### config.mk
export PLATFORM = ihp-sg13g2
export DESIGN_NAME = car_sensor_driver
export DESIGN_NICKNAME = d
export VERILOG_FILES = /design/src/rtl/car_sensor_driver.sv
export SDC_FILE = /design/constraint.sdc
export NUM_CORES = 1
export LEC_CHECK = 0
export BUFFER_PORTS_ARGS = -buffer_cell sg13g2_buf_2
export CAP_MARGIN = 25
export CORE_MARGIN = 24
export CORE_UTILIZATION = 42
export CTS_CLUSTER_SIZE = 7
export DETAILED_ROUTE_END_ITERATION = 7
export SKIP_LAST_GASP = 1
export SYNTH_ARGS = -nofsm -noshare
export SYNTH_HDL_FRONTEND = slang
export SYNTH_SLANG_ARGS = --single-unit
### constraint.sdc
create_clock -name clk -period 3.8 [get_ports clk]
set_input_delay 0.95 -clock clk [delete_from_list [all_inputs] [get_ports clk]]
set_output_delay 0.95 -clock clk [all_outputs]
set_load 0.01 [all_outputs]
### src/rtl/car_sensor_driver.sv
// Gate-sensor stimulus generator: drives outer/inner sensor waveforms for
// car/pedestrian enter/exit crossings, D cycles per phase, R crossings per command.
module car_sensor_driver #(
  parameter int PHASE_W = 8,
  parameter int REP_W   = 5
) (
  input  logic               clk,
  input  logic               reset_n,
  input  logic               start,
  input  logic [1:0]         cmd,
  input  logic [PHASE_W-1:0] dwell,
  input  logic [REP_W-1:0]   reps,
  input  logic               abort,
  output logic               outer,
  output logic               inner,
  output logic               busy,
  output logic               done
);

  localparam logic [2:0] ST_IDLE = 3'd0;
  localparam logic [2:0] ST_PH1  = 3'd1;
  localparam logic [2:0] ST_PH2  = 3'd2;
  localparam logic [2:0] ST_PH3  = 3'd3;
  localparam logic [2:0] ST_PH4  = 3'd4;

  localparam logic [PHASE_W-1:0] ONE_D = {{(PHASE_W-1){1'b0}}, 1'b1};
  localparam logic [REP_W-1:0]   ONE_R = {{(REP_W-1){1'b0}}, 1'b1};

  logic [2:0]         state_q, state_d;
  logic [1:0]         cmd_q, cmd_d;
  logic [PHASE_W-1:0] dwell_q, dwell_d;
  logic [PHASE_W-1:0] cnt_q, cnt_d;
  logic [REP_W-1:0]   reps_q, reps_d;
  logic               outer_q, outer_d;
  logic               inner_q, inner_d;
  logic               busy_q, busy_d;
  logic               done_q, done_d;
  logic               phase_end;
  logic [1:0]         pat;

  // cmd[0] selects exit (inner first); cmd[1] selects pedestrian, whose PH2 is
  // a gap rather than both-blocked, so (1,1) can never occur for pedestrians.
  function automatic logic [1:0] phase_pat(input logic [1:0] c, input logic [2:0] st);
    logic [1:0] p;
    p = 2'b00;
    case (st)
      ST_PH1:  p = c[0] ? 2'b01 : 2'b10;
      ST_PH2:  p = c[1] ? 2'b00 : 2'b11;
      ST_PH3:  p = c[0] ? 2'b10 : 2'b01;
      default: p = 2'b00;
    endcase
    return p;
  endfunction

  assign phase_end = (cnt_q == dwell_q - ONE_D);

  always_comb begin
    state_d = state_q;
    cmd_d   = cmd_q;
    dwell_d = dwell_q;
    cnt_d   = cnt_q;
    reps_d  = reps_q;
    busy_d  = busy_q;
    done_d  = 1'b0;
    pat     = 2'b00;

    if (state_q == ST_IDLE) begin
      if (start && !abort) begin
        state_d = ST_PH1;
        cmd_d   = cmd;
        dwell_d = (dwell == '0) ? ONE_D : dwell;
        reps_d  = (reps == '0) ? ONE_R : reps;
        cnt_d   = '0;
        busy_d  = 1'b1;
      end
    end else if (abort) begin
      state_d = ST_IDLE;
      cnt_d   = '0;
      reps_d  = '0;
      busy_d  = 1'b0;
    end else if (!phase_end) begin
      cnt_d = cnt_q + ONE_D;
    end else begin
      cnt_d = '0;
      if (state_q != ST_PH4) begin
        state_d = state_q + 3'd1;
      end else if (reps_q > ONE_R) begin
        state_d = ST_PH1;
        reps_d  = reps_q - ONE_R;
      end else begin
        state_d = ST_IDLE;
        reps_d  = '0;
        busy_d  = 1'b0;
        done_d  = 1'b1;
      end
    end

    // Outputs are registered from the next state so they line up with it.
    if (state_d != ST_IDLE) pat = phase_pat(cmd_d, state_d);
    outer_d = pat[1];
    inner_d = pat[0];
  end

  always_ff @(posedge clk or negedge reset_n) begin
    if (!reset_n) begin
      state_q <= ST_IDLE;
      cmd_q   <= '0;
      dwell_q <= '0;
      cnt_q   <= '0;
      reps_q  <= '0;
      outer_q <= 1'b0;
      inner_q <= 1'b0;
      busy_q  <= 1'b0;
      done_q  <= 1'b0;
    end else begin
      state_q <= state_d;
      cmd_q   <= cmd_d;
      dwell_q <= dwell_d;
      cnt_q   <= cnt_d;
      reps_q  <= reps_d;
      outer_q <= outer_d;
      inner_q <= inner_d;
      busy_q  <= busy_d;
      done_q  <= done_d;
    end
  end

  assign outer = outer_q;
  assign inner = inner_q;
  assign busy  = busy_q;
  assign done  = done_q;

endmodule

Word-level counts from Yosys, hierarchy flattened. Index checks and enable logic that the tools add are counted. Widths: inputs -> output; s select.

Register bits after elaboration: 30.

Add/sub/neg operators: 4. Order comparisons: 1. Equality and inequality tests: 8. Muxes and demuxes: 36. Reduce and logical (&&, ||, !) cells: 10.

Operators by type and width (number): $mux 8 (5); $mux 5 (7); $mux 3 (5); $mux 1 (12); $mux 2 (6); $ne 3x3->1 const B (3); $add 8x1->8 const B (1); $eq 8x8->1 (1); $logic_not 8->1 (1); $sub 8x1->8 const B (1); $eq 3x2->1 const B (2); $pmux 2 s3 (1); $reduce_bool 3->1 (2); $gt 5x1->1 const B (1); $logic_not 5->1 (1); $sub 5x1->5 const B (1); $reduce_and 4->1 (1); $add 3x1->3 const B (1); $eq 3x1->1 const B (1); $logic_not 3->1 (1); $reduce_and 3->1 (1); $ne 2x1->1 const B (1); $reduce_and 2->1 (1); $logic_and 1x1->1 (1); $logic_not 1->1 (1).

Longest topological paths before layout. Gate-level depths: netlist of run 1.

Word-level depth: 9. Gate-level depth with buffers: 10. Mapped depth without buffers: 8.

Worst setup path before layout of run 1. No wires, ideal clock.

Kind: input port to flip-flop. Start point: in abort. End point: reg outer_q (netlist: outer). Setup time: 127 ps. Arrival: 1694 ps. Slack: 1978 ps. Cell stages on the path: 7. Cells stage by stage: buf_1 -> nor2_2 -> o21ai_1 -> nand3b_1 -> nand3_1 -> or4_1 -> o21ai_1.

Word-level cells in the longest chain between the ends: 7.

Ends and longest elaborated chain: start, declared (RTL line 13) `input logic abort,`; $logic_not 1->1 (RTL line 68) `if (start && !abort) begin`; $logic_and 1x1->1 (RTL line 68); $mux 3 (RTL line 68); $mux 3 * (RTL line 67) `if (state_q == ST_IDLE) begin`; named net state_d[0] (RTL line 29) `logic [2:0] state_q, state_d;`; $eq 3x2->1 / $eq 3x1->1 (equally long branches) (RTL line 46) `case (st)`; $pmux 2 s3 (RTL line 46); $mux 2 * (RTL line 99) `if (state_d != ST_IDLE) pat = phase_pat(cmd_d, state_d);`; named net pat[1] (RTL line 39) `logic [1:0] pat;`; end signal, assigned (RTL line 121) `outer_q <= outer_d;`; end, declared (RTL line 34) `logic outer_q, outer_d;`.

The timed path passes the listed nets; every way through them passes the cells marked *. A chain may end at the register's enable or synchronous reset.

Worst setup path after layout of run 1.
Start point: in abort. End point: reg outer_q (netlist: outer).

Word-level cells in the longest chain between the ends: 7.

Ends and longest elaborated chain: $logic_not 1->1 * (RTL line 68); $logic_and 1x1->1 * (RTL line 68); $mux 2 * (RTL line 68); $mux 2 * (RTL line 67); named net cmd_d[0] (RTL line 30) `logic [1:0] cmd_q, cmd_d;`; $mux 2, on equally long branches (RTL line 49, 47); $pmux 2 s3 * (RTL line 46); $mux 2 * (RTL line 99); named net pat[1] (RTL line 39).

Marks and branches as above.

==> flow_summary.toml, run 1 <==
[run_status]
outcome = "finished clean"

[cts]
cts_tree = "done"
hold_buffers = 0
clock-sinks = 30
h-tree-depth = 3
clockBufferDepth = 2
cts_setup_buffers = 0
cts.clk_slew.worst_paths_ps = 40
clk_latency_ps = 220
numCtsBuffers = 9
cts-root-buf = "buf_4"
post_cts_resized = 0

[worst_hold_path]
hp-start = "reps_q[4]"
whs_path_depth = 2
hold_path.class = "register to register"
worstHoldEndpoint = "reps_q[4]"

[placed_design]
dpl.cell_count = 217
io_buffers = 22
gp_congestion = 0.4716
dp_hpwl_mm = 4.108

[finish]
drive_above_1_share_pct = 15.35
area_delta_synth_final_pct = 11.64
fillerInstances = 437
utilization_pct = 48.48
fin_nets = 247
antennaDiodeCount = 0
fin_cells = 228

[worst_setup_path]
crit_chain = "buf_2 > buf_1 > nor2b_1 > nand2_1 > a21oi_1 > inv_1 > nor4_1 > o21ai_1"
required_ps = 3900
r2r_cells = 8
arrival_ps = 2020
crit_cells = 8
worstSetupPathType = "primary input to register"
worstPathMaxFanout = 8
rrSetupSlack_ps = 2020
cp_top_family = "simple AND/OR/NAND/NOR gates"
worstSetupStartpointType = "primary input"
cp-end-kind = "register"
r2r-end = "inner"
rr_startpoint = "dwell_q[5]"
path_buf_inv = 3
crit_slowest_cell = "nand2_1"
slowest_delay_ps = 190

[synthesis]
ys_ff_latch = 30
ys_seq_area_share_pct = 47.37
postSynthAreaPerCell_um2 = 16.24
synthCells = 191
yosysTopAreaCell = "dfrbpq_1"
synthTopCellsByCount = "30 x dfrbpq_1, 26 x o21ai_1, 16 x nand2_1"
syn-num-nets = 210
yosysUniqueCellTypes = 29
syn_area_um2 = 3103
synth_area_leaders = "dfrbpq_1 47%, o21ai_1 7.6%, mux2_1 6.4%"
yosysWarnings = 1
synthFlopType = "dfrbpq_1"
synth_top_area_share_pct = 47.37
post-synth-top-count-cell = "dfrbpq_1"

[power_and_ir_drop]
leakage_nw = 242.0
power_mw = 0.7684
ir_worst_vdd_mv = 1.729
power.density_nw_per_um2 = 221.8

[timing]
worst_slew_pin_slew_ps = 361.4
slew-limit-headroom_pct = 85.59
slew_violations = 0
finalHoldViolCount = 0
drv_fanout = 0
fin_tns_setup_ps = 0
rsz0062_at_grt = "no"
max_clock_freq_mhz = 520.8
setup_viol = 0
holdWs_ps = 310.5
min_period_ps = 1920
finClkSkew_ps = 4.227
min_period_over_period_pct = 50.53

[drt]
ant_nets = 0
drt_iter0_drc = 84
drc = 0
num_vias = 1413
avgViaCountPerCell = 6.197
wl_per_cell_um = 22.48
drt_first_pass_iters = 4
routed_wl_mm = 5.125

[global_routing]
grt_pass1_vias = 1501
grt_usage_pct = 4.242
grt_pass1_wl_mm = 8.344
grt_max_degree = 9
antenna_found_initial = 0
grt_overflow = 0

[floorplanning]
rows = 22
die_h_um = 134.0
dieArea_um2 = 17940
die_w_um = 134.0
fp.coreArea_um2 = 7145
pin_count = 23
start_util_pct = 43.42
tap-cell-count = 0

[job]
drv_cap = 0
report_power, final:
part	switching (mW)	internal [mW]
logic	0.0549	0.0548
registers	0.0224	0.477
clock network	0.0712	0.0878
per-layer routing:
metal	vias to the layer above	GRT usage [%]	routed length, um
Metal5	-	0	0
Metal4	0	0	46
Metal3	14	7.479	2509
Metal2	624	9.716	2568
Metal1	775	-	-
stage by stage:
step	worst slack, ps	instance area [um^2]
4_1_cts	1896	3464
3_5_place_dp	1655	3322
5_1_grt	1773	3464
3_3_place_gp	1700	3322
6_report	1880	3464
2_1_floorplan	1978	3103
final cells by class:
| class | instances | area, um^2 | share of cell area [%] |
|---|---|---|---|
| clock buffer | 9 | 130.6 | 3.772 |
| clock inverter | 2 | 10.89 | 0.3143 |
| inverter | 5 | 27.22 | 0.7858 |
| multi-input combinational | 148 | 1539 | 44.42 |
| sequential | 30 | 1470 | 42.43 |
| timing repair buffer | 34 | 286.7 | 8.277 |
how the worst max path moves through the flow:
stage / from / to / slack [ps]
finish: abort / outer / 1880
global route: abort / outer / 1770
CTS: abort / outer / 1900
detailed placement: abort / outer / 1660
global placement: abort / outer / 1700
floorplan: abort / outer / 1980
logic make-up (layout without fill, tap and decap cells):
family                    count (synthesis)  after routing  synth area share, %
AOI/OAI and AO/OA                        44             44                13.56
xor gates and xnor gates                  8              8                3.743
buffers and inverters                    13             50                3.041
DFF                                      30             30                47.37
muxes                                    12             12                7.076
and+or+nand+nor                          84             84                25.21
worst reg2reg max path, stage by stage (launching register included):
cell	delay, ps
dfrbpq_1	220
xnor2_1	130
mux2_1	180
o21ai_1	150
nand4_1	370
nand3_1	110
nand3_1	180
or4_1	240
o21ai_1	50
registers in the layout, summed over array words and instances, names as in the netlist:
| name | cells |
|---|---|
| busy | 1 |
| cnt_q | 8 |
| outer | 1 |
| reps_q | 5 |
| done | 1 |
| dwell_q | 8 |
| cmd_q | 2 |
| state_q | 3 |
| inner | 1 |
layout by cell type (no fill, tap or decap):
master / netlist / final
buf_1: 6 / 12
buf_4: 1 / 9
nor3_1: 5 / 5
dfrbpq_1: 30 / 30
o21ai_1: 26 / 26
nor2_1: 10 / 10
and4_1: 3 / 3
nand4_1: 3 / 3
and2_1: 6 / 6
nor3_2: 2 / 2
nor4_1: 6 / 6
buf_2: 1 / 22
mux2_1: 11 / 11
or4_1: 2 / 2
a21o_1: 2 / 2
nand2b_1: 8 / 8
nand2_1: 16 / 16
nand3b_1: 2 / 2
mux2_2: 1 / 1
a221oi_1: 1 / 1
inv_1: 5 / 7
or2_1: 5 / 5
a21oi_1: 10 / 10
a22oi_1: 5 / 5
nor2_2: 1 / 1
nand3_1: 7 / 7
xor2_1: 4 / 4
xnor2_1: 4 / 4
nor2b_1: 8 / 8
Power figures use the tool's default switching activity.
==> inputs of run 2 (changes only) <==
==> constraint.sdc (replaced) <==
create_clock -name clk -period 1.7 [get_ports clk]
set_input_delay 0.425 -clock clk [delete_from_list [all_inputs] [get_ports clk]]
set_output_delay 0.425 -clock clk [all_outputs]
set_load 0.01 [all_outputs]
==> flow_summary.toml, run 2 (synthesis results as in run 1) <==
[timing]
rsz0062_at_grt = "no"
finalHoldViolCount = 0
worst_slew_pin_slew_ps = 271.3
drv_fanout = 0
setup_viol = 0
max_clock_freq_mhz = 644.1
finClkSkew_ps = 4.934
slew_violations = 0
min_period_over_period_pct = 91.33
min_period_ps = 1553
slew-limit-headroom_pct = 89.18
worst_slack_ps = 147.5
fin_tns_setup_ps = 0

[cts]
clockBufferDepth = 2
cts-root-buf = "buf_4"
cts_tree = "done"
cts.clk_slew.worst_paths_ps = 40
numCtsBuffers = 9
hold_buffers = 0
clock-sinks = 30
h-tree-depth = 3
clk_latency_ps = 220

[global_routing]
grt_pass1_wl_mm = 8.827
grt_pass1_vias = 1533
grt_max_degree = 9
grt_overflow = 0
grt_usage_pct = 4.486
antenna_found_initial = 0

[drt]
ant_nets = 0
drc = 0
drt_iter0_drc = 81
wl_per_cell_um = 23.31
avgViaCountPerCell = 6.225
routed_wl_mm = 5.385
num_vias = 1438
drt_first_pass_iters = 3

[worst_hold_path]
whs_path_depth = 2
hold_path.class = "register to register"

[floorplanning]
start_util_pct = 43.42
rows = 22
pin_count = 23
tap-cell-count = 0
dieArea_um2 = 17940
die_h_um = 134.0
fp.coreArea_um2 = 7145
die_w_um = 134.0

[finish]
fin_nets = 250
final_common_cell = "dfrbpq_1"
largestRegisters = "cnt_q: 8 flops, dwell_q: 8 flops, reps_q: 5 flops"
area_delta_synth_final_pct = 12.57
drive_above_1_share_pct = 16.88
fin_cells = 231
antennaDiodeCount = 0
fillerInstances = 433
final_cell_mix = "30 x dfrbpq_1, 26 x o21ai_1, 25 x buf_2, 16 x nand2_1, 12 x buf_1"

[worst_setup_path]
worstPathMaxFanout = 5
r2r_cells = 8
required_ps = 1790
cp-end-kind = "register"
worstSetupStartpointType = "register"
worstSetupPathType = "register to register"
arrival_ps = 1650

[placed_design]
dpl.cell_count = 219
dp_hpwl_mm = 4.265
place_ws_ps = 138.6
io_buffers = 22
gp_congestion = 0.4771

[power_and_ir_drop]
power_mw = 1.727
ir_worst_vdd_mv = 4.500
power.density_nw_per_um2 = 494.4
leakage_nw = 240.6

[job]
drv_cap = 0

[run_status]
outcome = "finished clean"
-- run 2: changes by cell type in the layout (fill, tap and decap cells not counted) --
| cell | before | now |
|---|---|---|
| and4_1 | 3 | 2 |
| and4_2 | 0 | 1 |
| buf_2 | 22 | 25 |
-- run 2: final cells by class --
type,count,area [um^2],share of cell area [%]
multi-input combinational,148,1540,44.10
sequential,30,1470,42.08
timing repair buffer,37,313.9,8.987
clock buffer,9,130.6,3.740
inverter,5,27.22,0.7792
clock inverter,2,10.89,0.3117
-- run 2: critical path: stages (launching register included) --
cell and delay, ps:
dfrbpq_1 210, xnor2_1 130, mux2_1 190, o21ai_1 150, and4_2 260, nand3b_1 120
and2_1 110, or4_1 210, o21ai_1 40
-- run 2: final timing paths --
kind / from / endpoint / slack, ps
worst max register to register: dwell_q[5] / outer / 150
worst min-delay path: reps_q[4] / reps_q[4] / 300
worst max-delay path: dwell_q[5] / outer / 150
max in group asynchronous: reset_n / dwell_q[5] / 890
worst min register to register: reps_q[4] / reps_q[4] / 300
min in group asynchronous: reset_n / cmd_q[0] / 440
-- run 2: metrics by stage --
stage | hold WS [ps] | utilization (%) | instance area, um^2
detailed placement | 294.6 | 46.75 | 3340
global route | 327.8 | 48.88 | 3493
floorplan | 267.8 | - | 3103
global placement | 293.6 | 46.75 | 3340
finish | 301.6 | 48.88 | 3493
CTS | 304.8 | 48.73 | 3482
-- run 2: repair_timing --
action | 4_1_cts | 5_1_grt
setup buffers | 0 | 1
setup endpoints to repair | 0 | 7
resized for setup | 0 | 2
-- run 2: report_power, final --
part | internal, mW | switching (mW)
combinational | 0.124 | 0.125
clock | 0.196 | 0.164
sequential | 1.07 | 0.0502
-- run 2: routing by layer --
layer   part of all wire [%]  global-route usage (%)  wire, um
Metal2                    53                   10.76      2843
Metal3                    47                   7.539      2513
Metal4                  0.54                       0        29
Metal5                     0                       0         0
